This run uses the IHP SG13G2 PDK with a modified .lib file. The gates' delay, capacitance and power values were changed, so the results differ from those of the original IHP SG13G2. The other PDK files (.lef, .gds, wire RC) are unchanged.

`src/rtl/maze_pkg.sv`:
```
// Shared move codes, heading encoding and tracker state for the maze pose tracker.
package maze_pkg;

    localparam logic [2:0] MV_STOP  = 3'd0;
    localparam logic [2:0] MV_FWD   = 3'd1;
    localparam logic [2:0] MV_LEFT  = 3'd2;
    localparam logic [2:0] MV_RIGHT = 3'd3;
    localparam logic [2:0] MV_UTURN = 3'd4;

    typedef logic [1:0] heading_t;

    localparam heading_t HD_N = 2'd0;
    localparam heading_t HD_E = 2'd1;
    localparam heading_t HD_S = 2'd2;
    localparam heading_t HD_W = 2'd3;

    typedef enum logic [1:0] {
        ST_TRACK = 2'd0,
        ST_DONE  = 2'd1,
        ST_ERROR = 2'd2
    } state_t;

    // Heading rotation relies on natural 2-bit wrap.
    function automatic heading_t rotate(input heading_t h, input logic [1:0] delta);
        return heading_t'(h + delta);
    endfunction

endpackage

```
`src/rtl/maze_step_calc.sv`:
```
// Combinational next-cell calculation for one FORWARD step, with off-grid detection.
module maze_step_calc
    import maze_pkg::*;
(
    input  logic [3:0] row_i,
    input  logic [3:0] col_i,
    input  logic [1:0] heading_i,
    input  logic [4:0] rows_i,
    input  logic [4:0] cols_i,
    output logic [3:0] next_row_o,
    output logic [3:0] next_col_o,
    output logic       off_grid_o
);

    logic last_row_s;
    logic last_col_s;

    assign last_row_s = ({1'b0, row_i} == (rows_i - 5'd1));
    assign last_col_s = ({1'b0, col_i} == (cols_i - 5'd1));

    // Move one cell along the heading unless that would leave the grid.
    always_comb begin
        next_row_o = row_i;
        next_col_o = col_i;
        off_grid_o = 1'b0;
        case (heading_i)
            HD_N: begin
                if (row_i == 4'd0) begin
                    off_grid_o = 1'b1;
                end else begin
                    next_row_o = row_i - 4'd1;
                end
            end
            HD_S: begin
                if (last_row_s) begin
                    off_grid_o = 1'b1;
                end else begin
                    next_row_o = row_i + 4'd1;
                end
            end
            HD_E: begin
                if (last_col_s) begin
                    off_grid_o = 1'b1;
                end else begin
                    next_col_o = col_i + 4'd1;
                end
            end
            HD_W: begin
                if (col_i == 4'd0) begin
                    off_grid_o = 1'b1;
                end else begin
                    next_col_o = col_i - 4'd1;
                end
            end
            default: begin
                off_grid_o = 1'b1;
            end
        endcase
    end

endmodule

```
`src/rtl/maze_pose_tracker.sv`:
```
// Dead-reckoning pose tracker for the maze explorer command stream.
// Optional pose trace outputs are enabled by defining MAZE_TRACE_EN.
module maze_pose_tracker
    import maze_pkg::*;
#(
    parameter int ROWS       = 9,
    parameter int COLS       = 9,
    parameter int START_ROW  = 4,
    parameter int START_COL  = 0,
    parameter int START_HEAD = 1,
    parameter int EXIT_ROW   = 4,
    parameter int EXIT_COL   = 8,
    parameter int STEP_W     = 8,
    parameter int DE_W       = 4
) (
    input  logic              clk,
    input  logic              rst_n,
    input  logic [2:0]        move,
    input  logic              move_valid,
    output logic [3:0]        row,
    output logic [3:0]        col,
    output logic [1:0]        heading,
    output logic [STEP_W-1:0] step_count,
    output logic [DE_W-1:0]   deadend_count,
    output logic              at_exit,
    output logic              off_grid_err,
`ifdef MAZE_TRACE_EN
    output logic              trace_valid,
    output logic [3:0]        trace_row,
    output logic [3:0]        trace_col,
    output logic [1:0]        trace_head,
`endif
    output logic              bad_cmd
);

    localparam logic [3:0] START_ROW_L  = 4'(START_ROW);
    localparam logic [3:0] START_COL_L  = 4'(START_COL);
    localparam heading_t   START_HEAD_L = heading_t'(START_HEAD);
    localparam logic [3:0] EXIT_ROW_L   = 4'(EXIT_ROW);
    localparam logic [3:0] EXIT_COL_L   = 4'(EXIT_COL);
    localparam logic [4:0] ROWS_L       = 5'(ROWS);
    localparam logic [4:0] COLS_L       = 5'(COLS);
    localparam logic [STEP_W-1:0] STEP_ONE = {{(STEP_W-1){1'b0}}, 1'b1};
    localparam logic [DE_W-1:0]   DE_ONE   = {{(DE_W-1){1'b0}}, 1'b1};

    state_t            state_q, state_d;
    logic [3:0]        row_q, row_d;
    logic [3:0]        col_q, col_d;
    heading_t          head_q, head_d;
    logic [STEP_W-1:0] step_q, step_d;
    logic [DE_W-1:0]   de_q, de_d;
    logic              at_exit_q, at_exit_d;
    logic              off_q, off_d;
    logic              bad_q, bad_d;
    logic              accepted_s;

    logic [3:0] next_row_s;
    logic [3:0] next_col_s;
    logic       off_grid_s;

    maze_step_calc u_step_calc (
        .row_i      (row_q),
        .col_i      (col_q),
        .heading_i  (head_q),
        .rows_i     (ROWS_L),
        .cols_i     (COLS_L),
        .next_row_o (next_row_s),
        .next_col_o (next_col_s),
        .off_grid_o (off_grid_s)
    );

    // Next-state decode; commands only act while tracking.
    always_comb begin
        state_d    = state_q;
        row_d      = row_q;
        col_d      = col_q;
        head_d     = head_q;
        step_d     = step_q;
        de_d       = de_q;
        at_exit_d  = at_exit_q;
        off_d      = off_q;
        bad_d      = 1'b0;
        accepted_s = 1'b0;
        if ((state_q == ST_TRACK) && move_valid) begin
            case (move)
                MV_STOP: begin
                    accepted_s = 1'b0;
                end
                MV_FWD: begin
                    if (off_grid_s) begin
                        state_d = ST_ERROR;
                        off_d   = 1'b1;
                    end else begin
                        accepted_s = 1'b1;
                        row_d      = next_row_s;
                        col_d      = next_col_s;
                        step_d     = (&step_q) ? step_q : step_q + STEP_ONE;
                        if ((next_row_s == EXIT_ROW_L) && (next_col_s == EXIT_COL_L)) begin
                            state_d   = ST_DONE;
                            at_exit_d = 1'b1;
                        end else begin
                            state_d = ST_TRACK;
                        end
                    end
                end
                MV_LEFT: begin
                    accepted_s = 1'b1;
                    head_d     = rotate(head_q, 2'd3);
                end
                MV_RIGHT: begin
                    accepted_s = 1'b1;
                    head_d     = rotate(head_q, 2'd1);
                end
                MV_UTURN: begin
                    accepted_s = 1'b1;
                    head_d     = rotate(head_q, 2'd2);
                    de_d       = (&de_q) ? de_q : de_q + DE_ONE;
                end
                default: begin
                    bad_d = 1'b1;
                end
            endcase
        end else begin
            accepted_s = 1'b0;
        end
    end

    // State and output registers.
    always_ff @(posedge clk or negedge rst_n) begin
        if (!rst_n) begin
            state_q   <= ST_TRACK;
            row_q     <= START_ROW_L;
            col_q     <= START_COL_L;
            head_q    <= START_HEAD_L;
            step_q    <= '0;
            de_q      <= '0;
            at_exit_q <= 1'b0;
            off_q     <= 1'b0;
            bad_q     <= 1'b0;
        end else begin
            state_q   <= state_d;
            row_q     <= row_d;
            col_q     <= col_d;
            head_q    <= head_d;
            step_q    <= step_d;
            de_q      <= de_d;
            at_exit_q <= at_exit_d;
            off_q     <= off_d;
            bad_q     <= bad_d;
        end
    end

`ifdef MAZE_TRACE_EN
    logic       trace_valid_q;
    logic [3:0] trace_row_q;
    logic [3:0] trace_col_q;
    heading_t   trace_head_q;

    // Trace registers capture the new pose alongside each accepted motion command.
    always_ff @(posedge clk or negedge rst_n) begin
        if (!rst_n) begin
            trace_valid_q <= 1'b0;
            trace_row_q   <= START_ROW_L;
            trace_col_q   <= START_COL_L;
            trace_head_q  <= START_HEAD_L;
        end else begin
            trace_valid_q <= accepted_s;
            if (accepted_s) begin
                trace_row_q  <= row_d;
                trace_col_q  <= col_d;
                trace_head_q <= head_d;
            end
        end
    end

    assign trace_valid = trace_valid_q;
    assign trace_row   = trace_row_q;
    assign trace_col   = trace_col_q;
    assign trace_head  = trace_head_q;
`endif

    assign row           = row_q;
    assign col           = col_q;
    assign heading       = head_q;
    assign step_count    = step_q;
    assign deadend_count = de_q;
    assign at_exit       = at_exit_q;
    assign off_grid_err  = off_q;
    assign bad_cmd       = bad_q;

endmodule

```
`config.mk`:
```
export PLATFORM = ihp-sg13g2
export DESIGN_NAME = maze_pose_tracker
export DESIGN_NICKNAME = d
export VERILOG_FILES = /design/src/rtl/maze_pkg.sv /design/src/rtl/maze_step_calc.sv /design/src/rtl/maze_pose_tracker.sv
export SDC_FILE = /design/constraint.sdc
export NUM_CORES = 1
export LEC_CHECK = 0
export ABC_CLOCK_PERIOD_IN_PS = 1000
export BUFFER_PORTS_ARGS = -buffer_cell sg13g2_buf_2
export CORE_MARGIN = 22
export CORE_UTILIZATION = 41
export CTS_CLUSTER_SIZE = 5
export DETAILED_ROUTE_END_ITERATION = 8
export GPL_TIMING_DRIVEN = 0
export LIB_FILES = /design/modified/sg13g2_stdcell_typ_1p20V_25C.lib
export MAX_ROUTING_LAYER = Metal4
export PLACE_DENSITY = 0.64
export SLEW_MARGIN = 25
export SYNTH_ARGS = -nofsm -noshare
export SYNTH_HDL_FRONTEND = slang
export SYNTH_SLANG_ARGS = --single-unit
```
`constraint.sdc`:
```
create_clock -name clk -period 1 [get_ports clk]
set_clock_uncertainty 0.05 [all_clocks]
set_input_delay 0 -clock clk [delete_from_list [all_inputs] [get_ports clk]]
set_output_delay 0 -clock clk [all_outputs]
set_load 0.01 [all_outputs]
```
`ihp-sg13g2_excerpts/config.mk`:
```
# Some lines of ihp-sg13g2/config.mk
# The design's config.mk overrides what is set with ?=.
export DONT_USE_CELLS += \
sg13g2_lgcp_1 \
sg13g2_sighold \
sg13g2_slgcp_1 \
sg13g2_dfrbp_2
export IO_PLACER_V ?= Metal2
export IO_PLACER_H ?= Metal3
export MIN_ROUTING_LAYER    ?= Metal2
export MAX_ROUTING_LAYER    ?= Metal5
```
`ihp-sg13g2_excerpts/tech.lef`:
```
# Some lines of ihp-sg13g2/lef/sg13g2_tech.lef
LAYER Metal2
  TYPE ROUTING ;
  DIRECTION VERTICAL ;
  PITCH 0.48 ;
  WIDTH 0.20 ;
END Metal2
LAYER Metal3
  TYPE ROUTING ;
  DIRECTION HORIZONTAL ;
  PITCH 0.42 ;
  WIDTH 0.20 ;
END Metal3
LAYER Metal4
  TYPE ROUTING ;
  DIRECTION VERTICAL ;
  PITCH 0.48 ;
  WIDTH 0.20 ;
END Metal4
LAYER Metal5
  TYPE ROUTING ;
  DIRECTION HORIZONTAL ;
  PITCH 0.42 ;
  WIDTH 0.20 ;
END Metal5
# Some lines of ihp-sg13g2/lef/sg13g2_stdcell.lef
SITE CoreSite
  CLASS CORE ;
  SIZE 0.48 BY 3.78 ;
END CoreSite
```
`ihp-sg13g2_excerpts/setRC.tcl`:
```
# Some lines of ihp-sg13g2/setRC.tcl
# Resistance in kohm and capacitance in pF, per um of wire. Final timing uses extracted values instead.
set_layer_rc -layer Metal2 -resistance 2.53519E-03 -capacitance 1.69121E-04
set_layer_rc -layer Metal3 -resistance 1.54329E-03 -capacitance 1.82832E-04
set_layer_rc -layer Metal4 -resistance 6.31424E-04 -capacitance 1.66454E-04
set_layer_rc -layer Metal5 -resistance 6.84051E-04 -capacitance 8.57431E-05
set_wire_rc -signal -resistance 2.07259E-03 -capacitance 1.73072E-04
set_wire_rc -clock -resistance 2.48603E-03 -capacitance 1.44812E-04
```
`ihp-sg13g2_excerpts/modified/cells.lib`:
```
/* modified .lib: these are not the original PDK's values */
/* Excerpt of the modified library that the flow read. It holds, for a selection of cell families,
   the type with the most total area after synthesis (run 1). It also covers part of the worst setup
   path after synthesis (run 1). Some of that path's arcs have their delay table, with only the
   index points near the path's slews and loads. Where several tables fit an arc's edges, the
   slowest sets its delay; tables that set no delay on this path are left out. Further tables are
   examples, with their first few index points only. Everything else is left out. */
/* /design/modified/sg13g2_stdcell_typ_1p20V_25C.lib (modified) */
library (sg13g2_stdcell_typ_1p20V_25C) {
  delay_model : table_lookup;
  capacitive_load_unit (1,pf);
  leakage_power_unit : "1pW";
  time_unit : "1ns";
  voltage_unit : "1V";
  nom_voltage : 1.2;
  power_lut_template (POWER_7x7ds1) {
    variable_1 : input_transition_time;
    variable_2 : total_output_net_capacitance;
  }
  lu_table_template (TIMING_DELAY_7x7ds1) {
    variable_1 : input_net_transition;
    variable_2 : total_output_net_capacitance;
  }
  power_lut_template (passive_POWER_7x1ds1) {
    variable_1 : input_transition_time;
  }
  cell (sg13g2_a21oi_1) {
    area : 9.072;
    cell_leakage_power : 111.043;
    pin (Y) {
      direction : "output";
      function : "!((A1*A2)+B1)";
      internal_power () {
        related_pin : "B1";
        rise_power (POWER_7x7ds1) {
          index_1 ("0.0186, 0.0966");
          index_2 ("0.001, 0.0234, 0.039");
          values ( \
            "0.00374813, 0.00449596, 0.00442697", \
            "0.00364878, 0.00408002, 0.00416029" \
          );
        }
      }
    }
    pin (A1) {
      direction : "input";
      capacitance : 0.00319476;
      rise_capacitance : 0.00316508;
      fall_capacitance : 0.00322444;
    }
    pin (A2) {
      direction : "input";
      capacitance : 0.00323246;
      rise_capacitance : 0.00328157;
      fall_capacitance : 0.00318335;
    }
    pin (B1) {
      direction : "input";
      capacitance : 0.00305099;
      rise_capacitance : 0.00312573;
      fall_capacitance : 0.00297626;
    }
  }
  cell (sg13g2_a22oi_1) {
    area : 10.8486;
    pin (Y) {
      direction : "output";
      function : "!((A1*A2)+(B1*B2))";
      timing () {
        related_pin : "B2";
        timing_sense : negative_unate;
        timing_type : combinational;
        when : "(A1 * !A2)";
        cell_fall (TIMING_DELAY_7x7ds1) {
          index_1 ("0.0186, 0.0966");
          index_2 ("0.001, 0.0234");
          values ( \
            "0.0262981, 0.0976661", \
            "0.0454862, 0.129518" \
          );
        }
      }
    }
    pin (A1) {
      direction : "input";
      capacitance : 0.00328983;
      rise_capacitance : 0.0032654;
      fall_capacitance : 0.00331425;
    }
    pin (A2) {
      direction : "input";
      capacitance : 0.00328143;
      rise_capacitance : 0.00333588;
      fall_capacitance : 0.00322699;
    }
    pin (B1) {
      direction : "input";
      capacitance : 0.00322014;
      rise_capacitance : 0.00336555;
      fall_capacitance : 0.00307474;
    }
    pin (B2) {
      direction : "input";
      capacitance : 0.00319631;
      rise_capacitance : 0.00326352;
      fall_capacitance : 0.00312912;
    }
  }
  cell (sg13g2_and2_1) {
    area : 9.072;
    cell_leakage_power : 86.6943;
    pin (X) {
      direction : "output";
      function : "(A*B)";
    }
    pin (A) {
      direction : "input";
      capacitance : 0.0029748;
      rise_capacitance : 0.00297691;
      fall_capacitance : 0.00297267;
    }
    pin (B) {
      direction : "input";
      capacitance : 0.00296726;
      rise_capacitance : 0.00302971;
      fall_capacitance : 0.00290481;
    }
  }
  cell (sg13g2_and3_1) {
    area : 12.7008;
    pin (X) {
      direction : "output";
      function : "(A*B*C)";
      timing () {
        related_pin : "A";
        timing_sense : positive_unate;
        timing_type : combinational;
        cell_rise (TIMING_DELAY_7x7ds1) {
          index_1 ("0.0186, 0.0966, 0.174");
          index_2 ("0.001, 0.0234");
          values ( \
            "0.0548392, 0.10096", \
            "0.074237, 0.120669", \
            "0.0883579, 0.135726" \
          );
        }
      }
    }
    pin (A) {
      direction : "input";
      capacitance : 0.00296679;
      rise_capacitance : 0.00295846;
      fall_capacitance : 0.00297511;
    }
    pin (B) {
      direction : "input";
      capacitance : 0.00294186;
      rise_capacitance : 0.00299114;
      fall_capacitance : 0.00289258;
    }
    pin (C) {
      direction : "input";
      capacitance : 0.0029513;
      rise_capacitance : 0.00301463;
      fall_capacitance : 0.00288797;
    }
  }
  cell (sg13g2_buf_1) {
    area : 7.2576;
    cell_leakage_power : 66.1902;
    pin (X) {
      direction : "output";
      function : "A";
      timing () {
        related_pin : "A";
        timing_sense : positive_unate;
        timing_type : combinational;
        cell_rise (TIMING_DELAY_7x7ds1) {
          index_1 ("0.0186, 0.0966");
          index_2 ("0.001, 0.0234, 0.039, 0.0648");
          values ( \
            "0.0501979, 0.116468, 0.16048, 0.233127", \
            "0.083804, 0.15072, 0.194804, 0.267337" \
          );
        }
      }
    }
    pin (A) {
      direction : "input";
      capacitance : 0.00210495;
      rise_capacitance : 0.00213224;
      fall_capacitance : 0.00207767;
    }
  }
  cell (sg13g2_dfrbpq_1) {
    area : 48.9888;
    cell_leakage_power : 428.833;
    pin (Q) {
      direction : "output";
      function : "IQ";
      timing () {
        related_pin : "CLK";
        timing_sense : non_unate;
        timing_type : rising_edge;
        cell_rise (TIMING_DELAY_7x7ds1) {
          index_1 ("0.0186, 0.0966");
          index_2 ("0.0234, 0.039");
          values ( \
            "0.141796, 0.169518", \
            "0.166209, 0.194006" \
          );
        }
      }
    }
    pin (CLK) {
      direction : "input";
      capacitance : 0.00340671;
      rise_capacitance : 0.0036523;
      fall_capacitance : 0.00312018;
      internal_power () {
        rise_power (passive_POWER_7x1ds1) {
          index_1 ("0.0186, 0.0966, 0.174");
          values ( \
            "0.0122619, 0.0118332, 0.0118625" \
          );
        }
      }
    }
    pin (D) {
      direction : "input";
      capacitance : 0.00174613;
      rise_capacitance : 0.00173372;
      fall_capacitance : 0.00175856;
    }
    pin (RESET_B) {
      direction : "input";
      capacitance : 0.00625659;
      rise_capacitance : 0.00626881;
      fall_capacitance : 0.00624641;
    }
    ff (IQ,IQN) {
      clear : "RESET_B'";
      clocked_on : "CLK";
      next_state : "D";
    }
  }
  cell (sg13g2_inv_1) {
    area : 5.4432;
    cell_leakage_power : 73.0837;
    pin (Y) {
      direction : "output";
      function : "!(A)";
      timing () {
        related_pin : "A";
        timing_sense : negative_unate;
        timing_type : combinational;
        cell_rise (TIMING_DELAY_7x7ds1) {
          index_1 ("0.0186, 0.0966, 0.174");
          index_2 ("0.001, 0.0234, 0.039");
          values ( \
            "0.0108993, 0.0449954, 0.0679126", \
            "0.0211117, 0.0675109, 0.0913413", \
            "0.0262134, 0.0853459, 0.111956" \
          );
        }
      }
    }
    pin (A) {
      direction : "input";
      capacitance : 0.00229396;
      rise_capacitance : 0.00233536;
      fall_capacitance : 0.00225257;
    }
  }
  cell (sg13g2_mux2_1) {
    area : 18.144;
    cell_leakage_power : 295.607;
    pin (X) {
      direction : "output";
      function : "(!S*A0)+(S*A1)";
      timing () {
        related_pin : "A0";
        timing_sense : positive_unate;
        timing_type : combinational;
        cell_rise (TIMING_DELAY_7x7ds1) {
          index_1 ("0.0186, 0.0966");
          index_2 ("0.001, 0.0234");
          values ( \
            "0.0482127, 0.0913093", \
            "0.0698852, 0.113185" \
          );
        }
      }
    }
    pin (A0) {
      direction : "input";
      capacitance : 0.00264152;
      rise_capacitance : 0.00268186;
      fall_capacitance : 0.00260118;
    }
    pin (A1) {
      direction : "input";
      capacitance : 0.00274038;
      rise_capacitance : 0.00278056;
      fall_capacitance : 0.0027002;
    }
    pin (S) {
      direction : "input";
      capacitance : 0.00479779;
      rise_capacitance : 0.00484176;
      fall_capacitance : 0.00475383;
    }
  }
  cell (sg13g2_nand2_1) {
    area : 7.2576;
    cell_leakage_power : 60.1217;
    pin (Y) {
      direction : "output";
      function : "!(A*B)";
      timing () {
        related_pin : "A";
        timing_sense : negative_unate;
        timing_type : combinational;
        cell_rise (TIMING_DELAY_7x7ds1) {
          index_1 ("0.0186, 0.0966, 0.174");
          index_2 ("0.001, 0.0234, 0.039");
          values ( \
            "0.0140852, 0.0538534, 0.0806595", \
            "0.0270975, 0.0802981, 0.10806", \
            "0.0335912, 0.101251, 0.132329" \
          );
        }
      }
    }
    pin (A) {
      direction : "input";
      capacitance : 0.00297251;
      rise_capacitance : 0.00301547;
      fall_capacitance : 0.00292955;
    }
    pin (B) {
      direction : "input";
      capacitance : 0.00306746;
      rise_capacitance : 0.00318891;
      fall_capacitance : 0.00294601;
    }
  }
  cell (sg13g2_nor2_1) {
    area : 7.2576;
    cell_leakage_power : 104.484;
    pin (Y) {
      direction : "output";
      function : "!(A+B)";
      timing () {
        related_pin : "A";
        timing_sense : negative_unate;
        timing_type : combinational;
        cell_rise (TIMING_DELAY_7x7ds1) {
          index_1 ("0.0186, 0.0966, 0.174");
          index_2 ("0.001, 0.0234");
          values ( \
            "0.0247493, 0.102021", \
            "0.0387103, 0.120384", \
            "0.0462961, 0.136406" \
          );
        }
      }
      internal_power () {
        related_pin : "B";
        rise_power (POWER_7x7ds1) {
          index_1 ("0.0186, 0.0966, 0.174");
          index_2 ("0.001, 0.0234");
          values ( \
            "0.00261938, 0.0031093", \
            "0.00252156, 0.00281228", \
            "0.00270225, 0.00278635" \
          );
        }
      }
    }
    pin (A) {
      direction : "input";
      capacitance : 0.0031319;
      rise_capacitance : 0.00310255;
      fall_capacitance : 0.00316126;
    }
    pin (B) {
      direction : "input";
      capacitance : 0.00300663;
      rise_capacitance : 0.00308255;
      fall_capacitance : 0.0029307;
    }
  }
  cell (sg13g2_o21ai_1) {
    area : 9.072;
    cell_leakage_power : 88.648;
    pin (Y) {
      direction : "output";
      function : "!((A1+A2)*B1)";
      timing () {
        related_pin : "A2";
        timing_sense : negative_unate;
        timing_type : combinational;
        cell_rise (TIMING_DELAY_7x7ds1) {
          index_1 ("0.0186, 0.0966");
          index_2 ("0.001, 0.0234");
          values ( \
            "0.0321661, 0.119", \
            "0.0483436, 0.138596" \
          );
        }
      }
    }
    pin (A1) {
      direction : "input";
      capacitance : 0.00364127;
      rise_capacitance : 0.00374131;
      fall_capacitance : 0.00354123;
    }
    pin (A2) {
      direction : "input";
      capacitance : 0.00360785;
      rise_capacitance : 0.00380974;
      fall_capacitance : 0.00340595;
    }
    pin (B1) {
      direction : "input";
      capacitance : 0.0034664;
      rise_capacitance : 0.00356359;
      fall_capacitance : 0.00336921;
    }
  }
  cell (sg13g2_or2_1) {
    area : 9.072;
    cell_leakage_power : 102.257;
    pin (X) {
      direction : "output";
      function : "(A+B)";
    }
    pin (A) {
      direction : "input";
      capacitance : 0.00212313;
      rise_capacitance : 0.002115;
      fall_capacitance : 0.00213124;
    }
    pin (B) {
      direction : "input";
      capacitance : 0.00197552;
      rise_capacitance : 0.00202011;
      fall_capacitance : 0.00193093;
    }
  }
  cell (sg13g2_or4_1) {
    area : 14.5152;
    pin (X) {
      direction : "output";
      function : "(A+B+C+D)";
      timing () {
        related_pin : "C";
        timing_sense : positive_unate;
        timing_type : combinational;
        cell_fall (TIMING_DELAY_7x7ds1) {
          index_1 ("0.0186, 0.0966, 0.174");
          index_2 ("0.001, 0.0234");
          values ( \
            "0.126341, 0.192187", \
            "0.145817, 0.212149", \
            "0.162056, 0.229036" \
          );
        }
      }
    }
    pin (A) {
      direction : "input";
      capacitance : 0.00222555;
      rise_capacitance : 0.00223688;
      fall_capacitance : 0.00221422;
    }
    pin (B) {
      direction : "input";
      capacitance : 0.00214755;
      rise_capacitance : 0.00217774;
      fall_capacitance : 0.00211737;
    }
    pin (C) {
      direction : "input";
      capacitance : 0.00211938;
      rise_capacitance : 0.00216322;
      fall_capacitance : 0.00207554;
    }
    pin (D) {
      direction : "input";
      capacitance : 0.00204877;
      rise_capacitance : 0.00213845;
      fall_capacitance : 0.00195909;
    }
  }
  cell (sg13g2_xor2_1) {
    area : 14.5152;
    cell_leakage_power : 170.032;
    pin (X) {
      direction : "output";
      function : "(A^B)";
      timing () {
        related_pin : "A";
        timing_sense : non_unate;
        timing_type : combinational;
        cell_rise (TIMING_DELAY_7x7ds1) {
          index_1 ("0.0186, 0.0966, 0.174");
          index_2 ("0.001, 0.0234, 0.039");
          values ( \
            "0.0311249, 0.101054, 0.148947", \
            "0.04629, 0.118597, 0.166646", \
            "0.0555705, 0.133364, 0.181816" \
          );
        }
      }
    }
    pin (A) {
      direction : "input";
      capacitance : 0.0052282;
      rise_capacitance : 0.00529042;
      fall_capacitance : 0.00516596;
    }
    pin (B) {
      direction : "input";
      capacitance : 0.00467341;
      rise_capacitance : 0.00474726;
      fall_capacitance : 0.00459955;
    }
  }
}
```
# results with the modified .lib
## Word level (Yosys, flattened, before mapping)

Cells that the tools add are included.

| word-level totals | value |
|---|---|
| input bits | 6 |
| output and inout bits | 25 |
| bits in registers | 27 |
| logic and storage cells | 66 |

| cells by class | value |
|---|---|
| add/sub/neg operators | 9 |
| bitwise logic cells | 3 |
| reductions and logical operators | 18 |
| mux-type cells | 16 |
| equal/unequal tests | 11 |

Operators with widths:

| kind | number |
|---|---|
| 4-bit two-way mux | 4 |
| 4-bit one-hot mux with 2 select lines | 2 |
| 4-bit by 1-bit adder with 4-bit output, second input constant | 3 |
| 4-bit == test, second input constant | 3 |
| 4-bit AND reduction | 3 |
| 3-bit AND reduction | 3 |
| 8-bit by 1-bit adder with 8-bit output, second input constant | 1 |
| 4-bit zero test | 2 |
| 8-bit AND reduction | 1 |
| 4-bit by 1-bit subtractor with 4-bit output, second input constant | 2 |
| 1-bit two-way mux | 7 |
| 3-bit by 2-bit == test with 1-bit output, second input constant | 2 |
| 2-bit one-hot mux with 3 select lines | 1 |
| 5-bit OR reduction | 1 |
| 2-bit adder, second input constant | 2 |
| 2-bit == test, second input constant | 2 |
| 4-bit by 3-bit == test with 1-bit output, second input constant | 1 |
| 2-bit zero test | 2 |
| 1-bit one-hot mux with 4 select lines | 1 |
| 2-bit AND reduction | 2 |
| 3-bit by 1-bit == test with 1-bit output, second input constant | 1 |
| 3-bit == test, second input constant | 1 |
| 3-bit zero test | 1 |
| 1-bit inverter | 3 |
| 5 further kinds | 6 |

## Logic depth before layout (Yosys ltp)

Gate-level depths: netlist (run 1).

| logic depth | value |
|---|---|
| depth after elaboration | 7 |
| mapped depth | 7 |
| mapped depth without buffers | 5 |

## Modules after synthesis

From an unflattened synthesis (run 1), not the netlist that was laid out.

| second synthesis, totals | value |
|---|---|
| cell total of the unflattened synthesis | 250 |
| area total of the unflattened synthesis | 3,668.5 um^2 |

By module, submodules not included:

| module | seq. area each (um^2) | area an instance (um^2) | instances | cells an instance |
|---|---|---|---|---|
| maze_pose_tracker | 1,322.7 | 2,297.0 | 1 | 117 |
| maze_step_calc | 0.0 | 1,371.4 | 1 | 133 |

## Worst setup path before layout (run 1)

Ideal clock, no wire load.

| path | value |
|---|---|
| path kind | reg2reg |
| start point | register head_q[1] (netlist: heading[1]) |
| end point | register at_exit_q (netlist: at_exit) |
| cell stages (with the launch flop) | 7 |
| data arrival time | 0.673 ns |
| required time | 0.873 ns |
| library setup time | 0.077 ns |
| period minus slack after synthesis | 0.799 ns |
| buffers on the path | 1 |
| setup slack | 0.201 ns |
| cells stage by stage | dfrbpq_1 buf_1 and3_1 a21o_1 a22oi_1 or4_1 o21ai_1 |

| on the way | value |
|---|---|
| longest elaborated chain between the ends | 5 |
| elaborated cells on any way between the ends | 12 |
| those cells by class | eq/ne (5); mux (3); bitwise (1); reduce/logical (3) |

RTL lines:

| what | RTL line | RTL |
|---|---|---|
| from (decl) | maze_pose_tracker.sv:49 | `heading_t head_q, head_d;` |
| from (signal assigned) | maze_pose_tracker.sv:134 | `head_q <= START_HEAD_L;` |
| from (signal assigned) | maze_pose_tracker.sv:144 | `head_q <= head_d;` |
| 2-bit == test (tied with other cells) | maze_step_calc.sv:26 | `case (heading_i)` |
| 4-bit one-hot mux with 2 select lines | maze_step_calc.sv:26 |  |
| 4-bit by 3-bit == test with 1-bit output or 4-bit == test (tied branches) | maze_pose_tracker.sv:98 | `if ((next_row_s == EXIT_ROW_L) && (next_col_s == EXIT_COL_L)) begin` |
| 1-bit logical AND | maze_pose_tracker.sv:98 |  |
| 4-bit AND reduction (no line) (*) | - |  |
| to (signal assigned) | maze_pose_tracker.sv:147 | `at_exit_q <= at_exit_d;` |
| to (decl) | maze_pose_tracker.sv:52 | `logic at_exit_q, at_exit_d;` |

Every way passes the cells marked *; elsewhere a longest branch is shown, timed or not.
A chain may end at the register's enable or synchronous reset.

## Worst setup path in the final report (run 1)

| path | value |
|---|---|
| start point | register head_q[0] (netlist: heading[0]) |
| end point | register at_exit_q (netlist: at_exit) |

Same word-level chain as after synthesis.

## Use of the excerpt's cells after synthesis (run 1)

Cells by type:

| cell | number | total area (um^2) |
|---|---|---|
| dfrbpq_1 | 27 | 1,322.7 |
| nor2_1 | 18 | 130.6 |
| a21oi_1 | 12 | 108.9 |
| xor2_1 | 7 | 101.6 |
| o21ai_1 | 11 | 99.8 |
| nand2_1 | 12 | 87.1 |
| inv_1 | 14 | 76.2 |
| mux2_1 | 4 | 72.6 |
| or2_1 | 5 | 45.4 |
| or4_1 | 3 | 43.5 |
| and2_1 | 4 | 36.3 |
| buf_1 | 5 | 36.3 |
| and3_1 | 2 | 25.4 |
| a22oi_1 | 2 | 21.7 |
| other types (13) | 59 | 645.9 |
| all cells | 185 | 2,854.0 |

## Cell delays on the worst setup path before layout (run 1)

Ideal clock, no wire load.

| launch | value |
|---|---|
| path kind | reg2reg |
| launch clock arrival | 0.0000 ns |

Arcs:

| cell | pins | transitions | slew at the input (ns) | load (pF) | cell delay (ns) |
|---|---|---|---|---|---|
| dfrbpq_1 | CLK to Q | rise to rise | 0.0000 | 0.0242 | 0.1373 |
| buf_1 | A to X | rise to rise | 0.0679 | 0.0290 | 0.1540 |
| and3_1 | A to X | rise to rise | 0.1277 | 0.0103 | 0.0994 |
| a21o_1 | B1 to X | rise to rise | 0.0378 | 0.0033 | 0.0517 |
| a22oi_1 | B2 to Y | rise to fall | 0.0232 | 0.0050 | 0.0403 |
| or4_1 | C to X | fall to fall | 0.0453 | 0.0068 | 0.1502 |
| o21ai_1 | A2 to Y | fall to rise | 0.0412 | 0.0017 | 0.0397 |

| at the end point | value |
|---|---|
| data arrival time | 0.6726 ns |
| required time | 0.8735 ns |
| setup slack | 0.2009 ns |

# results with the modified .lib
==> results of run 1 <==
-- path summary, 6_finish.rpt --
path / startpoint / end / cells past startpoint
hold / removal: move[1] / row[1] / 5
hold reg to reg: step_count[5] / step_count[5] / 1
setup reg to reg: heading[0] / at_exit / 6
setup / recovery: heading[0] / at_exit / 6
max in group asynchronous: rst_n / bad_cmd / 3
min in group asynchronous: rst_n / step_count[2] / 2
-- registers in the layout, indices dropped and copies added (netlist names) --
register,flops
at_exit,1
bad_cmd,1
col,4
deadend_count,4
heading,2
off_grid_err,1
row,4
state_q,2
step_count,8
-- per-stage QoR --
step | power (mW) | cells | utilization, % | TNS [ns] | hold slack [ns]
after floorplan | 1.628 | 185 | - | 0 | 0.0002756
after global placement | 1.668 | 215 | 47.43 | 0 | 0.07840
after detailed placement | 1.679 | 230 | 49.08 | -1.024 | 0.08355
after CTS | 2.307 | 243 | 52.35 | -0.005590 | -0.05230
after global routing | 2.354 | 247 | 53.81 | 0 | -0.01042
final | 2.293 | 247 | 53.81 | 0 | -0.01023
-- area by class of cell --
class | count | area [um2]
Buffer | 6 | 59.88
Clock buffer | 6 | 87.09
Fill cell | 396 | 3045
Inverter | 14 | 76.20
Multi-Input combinational cell | 135 | 1397
Sequential cell | 27 | 1323
Timing Repair Buffer | 59 | 604.2
-- repair_timing --
action                                  in CTS  in global routing
endpoints found under the setup margin      10                 13
pin swaps                                    2                  5
hold endpoints to repair                     8                  3
hold buffers                                 5                  1
resized for setup                           10                 11
setup buffers                                2                  6
-- cells by family after synthesis --
group / synth area share, %
compound gates: 11.44
xor+xnor: 5.595
buf+inv: 5.595
flops: 46.35
mux: 2.543
simple gates: 28.48
-- cell usage in the layout (no fill, tap or decap), types with 7 or more instances in the layout --
cell type	synthesis	final
nand4_1	8	8
buf_4	2	7
xor2_1	7	7
nand2_1	12	12
nand2b_1	7	7
buf_2	2	36
o21ai_1	11	11
dfrbpq_1	27	27
a21oi_1	12	12
nor2_1	18	17
inv_1	14	14
nand3_1	8	8
buf_1	5	18
-- synthesized netlist by cell type, drive strengths merged --
library cell  number
a21o               3
a21oi             12
nor2              18
or2                5
nand4              8
xnor2              4
buf                9
nand3              8
xor2               7
a22oi              2
nor3               6
nor4               8
nor2b              6
a221oi             4
dfrbpq            27
nand2b             8
nand2             12
and2               4
and3               2
or4                3
inv               14
mux2               4
o21ai             11
-- where the power goes --
part | switching [mW] | internal, mW
sequential | 0.00308 | 1.56
clock | 0.256 | 0.370
combinational | 0.0508 | 0.0527
total | 0.310 | 1.98
-- critical path: cells and delay by family (launching register included) --
family	cells	cell delay, ns
AOI/OAI and AO/OA	1	0.05
DFF	1	0.14
and+or+nand+nor	3	0.37
buffers and inverters	2	0.26
-- layer usage --
layer	vias up	global-route usage [%]	part of all wire, %
Metal1	788	-	-
Metal2	632	12.20	54
Metal3	31	7.458	44
Metal4	0	0	2.0
Metal5	-	-	0
==> key figures, run 1 <==
Drt
  • Vias per std cell: 5.874
  • Routed length on Metal4: 117 um
  • First-iteration detailed-routing DRC count: 56
  • Final WL: around 5700 um
  • DR WL Metal3: 2495 um
  • Routed wire per std cell: 23.22 um
  • Wire length on Metal2: roughly 3100 um
  • DRT Pass-1 Iters: 4
  • Post-route ant nets: 0
  • Post-route DRC: 0
  • Via count: 1451

Synth
  • Synth area leaders: dfrbpq_1 (46%), nor2_1 (4.6%), a21oi_1 (3.8%)
  • #FFs+latches synth: 27
  • Post-synth cell types: 27
  • Warnings, synthesis: 1
  • Synthesized instance count: 185
  • Synth Net Count: approximately 190
  • Mean Syn Cell Area: 15.43 um2
  • Seq/Total Area, Yosys: 46.35%
  • Synth top area share: a little under half
  • Area of the mapped netlist: 2854 um2
  • Yosys top cell by area: dfrbpq_1

Floorplanning
  • Tap Count: 0
  • Core area: 6592 um2
  • Initial core utilization: 43.30%
  • Die W: 127.4 um
  • Rows: 21
  • Chip height: roughly 130 um
  • Num ports: 31
  • Die ar.: 16240 um2

Global route
  • Tot GR Track Use: 6.641%
  • Number of global-route vias before repair: 1448
  • GRT overflow: 0
  • Initial antenna violation count: 0
  • Largest net degree at the start of global routing: 9
  • Global-route wire length before repair: 8647 um

Run status
  • Status: finished, violations left
  • Failing checks: hold timing

Pwr
  • Lkg Pwr: 167.5 nW
  • Power per cell area: 646.4 nW/um2
  • Maximum VDD drop: 0.01076 V

Flow run
  • Maxcap violations: 0

STA
  • Final Critical Period: 0.9521 ns
  • Count of final setup violators: 0
  • Slew HR: 88.43%
  • Max-fanout violation count: 0
  • Pins Over Slew Limit: 0
  • Final period util: about 95%
  • Worst slew pin tran: 0.2901 ns
  • Hold_ws: -0.01023 ns
  • Final WS setup: 0.04789 ns
  • Final hold violation count: 2
  • Max Clk Rate: ~1.1 GHz
  • Unrepaired setup endpoints after global routing: no

Critical path
  • Setup crit end kind: flip-flop
  • Critical Path AT: 1.02 ns
  • Critical Path Max Stage Delay: 0.19 ns
  • Reg2reg setup slack: 0.05 ns
  • Cell mode on critical path: or4_1
  • Critical Path Fanout Max: 8
  • WP data required: 1.07 ns
  • Critical path cell sequence: buf_1, buf_2, or4_1, nand4_1, or4_1, o21ai_1
  • Critical path class: flip-flop to flip-flop
  • CP startpoint kind: flip-flop
  • Cell at the slowest stage of the critical path: or4_1

Clock tree
  • Clock transition at path regs: roughly 0.060 ns
  • H-tree Lvls: 2
  • Total CTS buffers: 5
  • CTS Buffer Depth: 2
  • Clock Sinks: 27
  • Clock latency at the later pin of the worst-skew pair: 0.20 ns
  • Root Driver: buf_4
  • CTS tree: built

Placed design
  • Place WS: -0.1975 ns
  • Routability Congestion: around 0.62
  • Dpl cell area: 3235 um2
  • Port bufs: 30
  • DP HPWL: 4336 um

Layout
  • Antenna Cells: 0
  • Share of cells above drive strength 1: 21.05%
  • Nets: around 250
  • Final instance area: around 3500 um2
  • Layout area overhead: 24.28%

Hold path
  • Hold Crit Class: input pin to flip-flop
Power figures use the tool's default switching activity.
==> run 2: changes to the inputs <==
--- a/config.mk
+++ b/config.mk
@@ -15,6 +15,7 @@
 export LIB_FILES = /design/modified/sg13g2_stdcell_typ_1p20V_25C.lib
 export MAX_ROUTING_LAYER = Metal4
 export PLACE_DENSITY = 0.64
+export RECOVER_POWER = 100
 export SLEW_MARGIN = 25
 export SYNTH_ARGS = -nofsm -noshare
 export SYNTH_HDL_FRONTEND = slang
# results with the modified .lib
==> run 2 against run 1 <==
  * The run still ends with hold timing unresolved
  * Critical path depth did not move
  * Final cell count did not move
  * Combinational power barely moved
  * Total power barely moved
  * Worst setup slack got worse by 0.0044 ns
  * Hold slack improved by 0.0011 ns
  * Routed wire length fell by 0.47%
  * Register-to-register slack barely moved
  * Die area did not move
  * Design area fell by 1.5%
  * Core utilization fell by 0.80 points
  * Via count did not move
  * Critical path type unchanged
==> key figures, run 2 (synthesis gave the netlist of run 1 again) <==
Run status
  • Status: finished, violations left
  • Failing checks: hold timing

Pwr
  • Maximum VDD drop: 0.006255 V (-42%)
  • Lkg Pwr: 168.2 nW (+0.43%)
  • Power per cell area: 656.0 nW/um2 (+1.5%)
  • Total chip power: 2.292 mW (about the same)

Floorplanning
  • Initial core utilization: 43.30% (unchanged)
  • Die W: 127.4 um (unchanged)
  • Chip height: 127.4 um (unchanged)
  • Die ar.: 16240 um2 (unchanged)
  • Num ports: 31 (unchanged)
  • Tap Count: 0 (unchanged)
  • Rows: 21 (unchanged)
  • Core area: 6592 um2 (unchanged)

Clock tree
  • CTS tree: built
  • Total CTS buffers: 5 (unchanged)
  • Clock Sinks: 27 (unchanged)
  • Clock latency at the later pin of the worst-skew pair: 0.20 ns (about the same)
  • CTS Buffer Depth: 2 (unchanged)
  • H-tree Lvls: 2 (unchanged)
  • Root Driver: buf_4
  • Clock transition at path regs: 0.06 ns (about the same)

Critical path
  • Setup crit end kind: flip-flop
  • Critical Path Max Stage Delay: 0.19 ns (about the same)
  • Crit path capture: at_exit
  • Critical Path AT: 1.03 ns (about the same)
  • Cell at the slowest stage of the critical path: or4_1
  • Worst reg2reg path endpoint: at_exit
  • Reg-to-Reg Start: heading[0]
  • Worst R2R Path Depth: 6 (unchanged)
  • Cell mode on critical path: or4_1
  • CP startpoint kind: flip-flop
  • Reg2reg setup slack: 0.04 ns (about the same)
  • Critical path class: flip-flop to flip-flop
  • Critical Path Fanout Max: 8 (unchanged)
  • WP data required: 1.07 ns (about the same)
  • CP Launch Point: heading[0]
  • Critical path cell sequence: buf_1, buf_2, or4_1, nand4_1, or4_1, o21ai_1

Drt
  • Routed wire per std cell: 23.11 um (-0.47%)
  • Final WL: 5708 um (-0.47%)
  • First-iteration detailed-routing DRC count: 47 (-16%)
  • Vias per std cell: 5.874 (unchanged)
  • Post-route ant nets: 0 (unchanged)
  • Post-route DRC: 0 (unchanged)
  • DRT Pass-1 Iters: 4 (unchanged)
  • Via count: 1451 (unchanged)

Hold path
  • Hold Crit Class: input pin to flip-flop
  • Hold Crit Start: move[1]

STA
  • Worst slew pin tran: 0.2898 ns (-0.0002930 ns)
  • Max-fanout violation count: 0 (unchanged)
  • Pins Over Slew Limit: 0 (unchanged)
  • Final Critical Period: 0.9565 ns (+0.004388 ns)
  • Max Clk Rate: 1.045 GHz (-0.46%)
  • Final hold violation count: 2 (unchanged)
  • Hold_ws: -0.009155 ns (+0.001079 ns)
  • Final period util: 95.65% (+0.44 points)
  • Total Neg Setup Slack: 0 ns (unchanged)
  • Slew HR: 88.44% (about the same)
  • Count of final setup violators: 0 (unchanged)
  • Unrepaired setup endpoints after global routing: no

Global route
  • Tot GR Track Use: 6.641% (unchanged)
  • Initial antenna violation count: 0 (unchanged)
  • Number of global-route vias before repair: 1448 (unchanged)
  • Global-route wire length before repair: 8647 um (unchanged)
  • GRT overflow: 0 (unchanged)
  • Largest net degree at the start of global routing: 9 (unchanged)

Layout
  • Most frequent cells in the layout: buf_1 (44), dfrbpq_1 (27), nor2_1 (17)
  • Nets: 254 (unchanged)
  • FILL cells: 406 (+2.5%)
  • Layout area overhead: 22.44%
  • Max reg flops: 8 (unchanged)
  • Most common cell after layout, fill and taps aside: buf_1
  • Antenna Cells: 0 (unchanged)
  • Share of cells above drive strength 1: 10.12% (-11 points)

Placed design
  • DP HPWL: 4336 um (unchanged)
  • Routability Congestion: 0.6222 (unchanged)
  • Port bufs: 30 (unchanged)

Flow run
  • Maxcap violations: 0 (unchanged)
run 2: through the flow:
step | util (%) | cell area (um2) | instances | hold WS, ns | worst slack [ns]
floorplan | - | 2854 | 185 | 0.0002756 | 0.2009
global placement | 47.43 | 3126 | 215 | 0.07840 | 0.04143
detailed placement | 49.08 | 3235 | 230 | 0.08355 | -0.1975
CTS | 52.35 | 3451 | 243 | -0.05230 | -0.005590
global route | 53.01 | 3495 | 247 | -0.009621 | 0.004263
finish | 53.01 | 3495 | 247 | -0.009155 | 0.04350
run 2: how the worst min path moves through the flow:
| stage | to | slack (ns) | cells past startpoint |
|---|---|---|---|
| 2_1_floorplan | bad_cmd | 0.0003 | 2 |
| 3_3_place_gp | bad_cmd | 0.08 | 3 |
| 3_5_place_dp | bad_cmd | 0.08 | 3 |
| 4_1_cts | col[3] | -0.05 | 4 |
| 5_1_grt | row[1] | -0.01 | 5 |
| 6_report | row[1] | -0.009 | 5 |
run 2: layer usage:
metal	wire length (um)	vias up	global-route usage, %
Metal1	-	790	-
Metal3	2515	31	7.458
Metal2	3046	630	12.20
Metal4	146	0	0
Metal5	0	-	-
run 2: cell type report:
class	count	area, um2	area share [%]
buffer	6	59.88	1.713
inverter	14	76.20	2.181
sequential	27	1323	37.85
timing repair buffer	59	557.0	15.94
clock buffer	6	87.09	2.492
multi-input combinational	135	1392	39.82
run 2: critical path, delay by kind of cell, from the launching register on:
kind	cells	cell delay (ns)
and+or+nand+nor	3	0.37
buffers and inverters	2	0.26
DFF	1	0.14
AOI/OAI and AO/OA	1	0.05
run 2: report_power, final:
part / internal (mW) / switching (mW)
Combinational: 0.0506 / 0.0506
Sequential: 1.56 / 0.00299
Clock: 0.370 / 0.258
Total: 1.98 / 0.311
run 2: repair_timing:
action	4_1_cts	5_1_grt
hold buffers	5	1
gates resized for setup	10	11
hold endpoints to repair	8	3
setup buffers	2	6
endpoints found under the setup margin	10	13
pin swaps	2	5
==> run 3: changes to the inputs <==
--- a/config.mk
+++ b/config.mk
@@ -8,13 +8,13 @@
 export ABC_CLOCK_PERIOD_IN_PS = 1000
 export BUFFER_PORTS_ARGS = -buffer_cell sg13g2_buf_2
 export CORE_MARGIN = 22
-export CORE_UTILIZATION = 41
+export CORE_UTILIZATION = 30
 export CTS_CLUSTER_SIZE = 5
 export DETAILED_ROUTE_END_ITERATION = 8
 export GPL_TIMING_DRIVEN = 0
 export LIB_FILES = /design/modified/sg13g2_stdcell_typ_1p20V_25C.lib
 export MAX_ROUTING_LAYER = Metal4
-export PLACE_DENSITY = 0.64
+export PLACE_DENSITY = 0.5
 export RECOVER_POWER = 100
 export SLEW_MARGIN = 25
 export SYNTH_ARGS = -nofsm -noshare
# results with the modified .lib
==> run 3 against run 2 <==
  * The run now ends clean
  * Hold slack better by 0.019 ns
  * Clock power up 2%
  * Fmax up 2.7%
  * Core utilization shrank 14 points
  * Sequential share of layout area fell by 0.58 points
  * Largest power group unchanged
==> key figures, run 3 (synthesis gave the netlist of run 1 again) <==
STA
  • Count of final setup violators: 0 (unchanged)
  • Pins Over Slew Limit: 0 (unchanged)
  • Max Clk Rate: 1.073 GHz (+2.7%)
  • Hold_ws: 0.009486 ns (+0.01864 ns)
  • Slew HR: 89.27% (+0.83 points)
  • Final Critical Period: 0.9316 ns (-0.02489 ns)
  • Final hold violation count: 0 (-2)
  • Max-fanout violation count: 0 (unchanged)
  • Worst slew pin tran: 0.2690 ns (-0.02083 ns)
  • Final WS setup: 0.06840 ns (+0.02489 ns)
  • Final period util: 93.16% (-2.5 points)

Floorplanning
  • Chip height: 141.5 um (+11%)
  • Initial core utilization: 31.00% (-12 points)
  • Rows: 25 (+19%)
  • Num ports: 31 (unchanged)
  • Core area: 9208 um2 (+40%)
  • Tap Count: 0 (unchanged)
  • Die W: 141.5 um (+11%)
  • Die ar.: 20030 um2 (+23%)

Critical path
  • Setup crit end kind: flip-flop
  • Reg2reg setup slack: 0.07 ns (+0.02 ns)
  • CP startpoint kind: flip-flop
  • Worst R2R Path Depth: 8 (+2)
  • Critical path class: flip-flop to flip-flop
  • CP Launch Point: col[2]
  • Critical Path AT: 1.01 ns (-0.02 ns)
  • Worst reg2reg path endpoint: state_q[0]
  • Critical Path Fanout Max: 8 (unchanged)
  • WP data required: 1.07 ns (about the same)
  • Crit path capture: state_q[0]
  • Reg-to-Reg Start: col[2]

Run status
  • Status: completed

Clock tree
  • Clock latency at the later pin of the worst-skew pair: 0.20 ns (about the same)
  • H-tree Lvls: 2 (unchanged)
  • Root Driver: buf_4
  • CTS tree: built
  • Clock transition at path regs: 0.06 ns (about the same)
  • Clock Sinks: 27 (unchanged)
  • CTS Buffer Depth: 2 (unchanged)
  • Total CTS buffers: 5 (unchanged)

Drt
  • Via count: 1442 (-0.62%)
  • Vias per std cell: 5.745 (-2.2%)
  • DR WL Metal3: 2666 um (+6.0%)
  • Final WL: 5750 um (+0.74%)
  • Routed wire per std cell: 22.91 um (-0.87%)
  • Post-route ant nets: 0 (unchanged)
  • Post-route DRC: 0 (unchanged)
  • Wire length on Metal2: 3071 um (+0.82%)
  • First-iteration detailed-routing DRC count: 78 (+66%)
  • DRT Pass-1 Iters: 4 (unchanged)
  • Routed length on Metal4: 13 um (-91%)

Placed design
  • Port bufs: 30 (unchanged)
  • DP HPWL: 4392 um (+1.3%)
  • Routability Congestion: 0.6010 (-3.4%)
  • Dpl cell area: 3235 um2 (unchanged)
  • Place WS: -0.2320 ns (-0.03454 ns)

Global route
  • Initial antenna violation count: 0 (unchanged)
  • Largest net degree at the start of global routing: 9 (unchanged)
  • Metal3 Track Usage GR: 6.649% (-0.81 points)
  • Grt Metal2 use: 9.433% (-2.8 points)
  • GRT overflow: 0 (unchanged)
  • GRT Metal4 Usage: 0% (unchanged)
  • Top Usage Layer GRT: Metal2
  • Global-route wire length before repair: 8906 um (+3.0%)
  • Number of global-route vias before repair: 1452 (+0.28%)
  • Tot GR Track Use: 5.487% (-1.2 points)

Layout
  • Most common cell after layout, fill and taps aside: buf_1
  • Most frequent cells in the layout: buf_1 (40), dfrbpq_1 (27), nor2_1 (18)
  • Final instance area: 3549 um2 (+1.6%)
  • Nets: 258 (+1.6%)
  • Layout area overhead: 24.35%
  • Max reg flops: 8 (unchanged)
  • Antenna Cells: 0 (unchanged)
  • Share of cells above drive strength 1: 12.75% (+2.6 points)
  • Final Util: 38.54% (-14 points)

Pwr
  • Maximum VDD drop: 0.007800 V (+25%)
  • Lkg Pwr: 298.1 nW (+77%)
  • Power per cell area: 651.3 nW/um2 (-0.72%)
  • Total chip power: 2.311 mW (+0.83%)

Hold path
  • Hold Crit Start: move_valid
  • Hold Crit Class: input pin to flip-flop

Flow run
  • Maxcap violations: 0 (unchanged)
run 3: cell count changes in the layout (fill, tap and decap cells not counted):
cell      previous run  this run
nand2b_2             0         1
buf_2               10        16
nor4_1               5         6
buf_4                7         8
nand2b_1             8         7
nor2_2               1         0
nor2_1              17        18
buf_8                4         5
buf_1               44        40
nor4_2               3         2
run 3: how the worst min path moves through the flow:
| stage | slack (ns) | to | cells after the start |
|---|---|---|---|
| finish | 0.009 | deadend_count[1] | 6 |
| global route | 0.01 | deadend_count[1] | 6 |
| CTS | -0.04 | col[3] | 4 |
| detailed placement | 0.08 | bad_cmd | 3 |
| global placement | 0.08 | bad_cmd | 3 |
| floorplan | 0.0003 | bad_cmd | 2 |
run 3: layer usage:
metal   vias to the layer above  part of all wire, %
Metal1                      797                    -
Metal5                        -                    0
Metal3                        8                   46
Metal4                        0                 0.23
Metal2                      637                   53
run 3: final cells by class:
cell class / count / area [um2]
Fill cell: 618 / 5659
Multi-Input combinational cell: 135 / 1383
Sequential cell: 27 / 1323
Timing Repair Buffer: 60 / 587.9
Buffer: 9 / 92.53
Clock buffer: 6 / 87.09
Inverter: 14 / 76.20
run 3: worst max-delay path, cell delays in order (launching register included):
cell and delay (ns):
dfrbpq_1 0.13, buf_4 0.09, buf_8 0.08, inv_1 0.05
nand4_1 0.04, nand3_1 0.09, buf_1 0.12, or4_1 0.18
o21ai_1 0.05
run 3: metrics by stage:
stage,TNS (ns),std cells
2_1_floorplan,0,185
3_3_place_gp,0,215
3_5_place_dp,-1.275,230
4_1_cts,0,244
5_1_grt,-0.001977,251
6_report,0,251
run 3: power breakdown:
group	switching (mW)	total, mW	internal [mW]
Combinational	0.0518	0.109	0.0575
Clock	0.269	0.640	0.371
Sequential	0.00319	1.56	1.56
Total	0.324	2.31	1.99
run 3: timing repair:
action,4_1_cts,5_1_grt
pin swaps,3,3
hold buffers,5,1
gates resized for setup,7,13
endpoints found under the setup margin,10,11
setup buffers,3,6
endpoints found under the hold margin,7,1
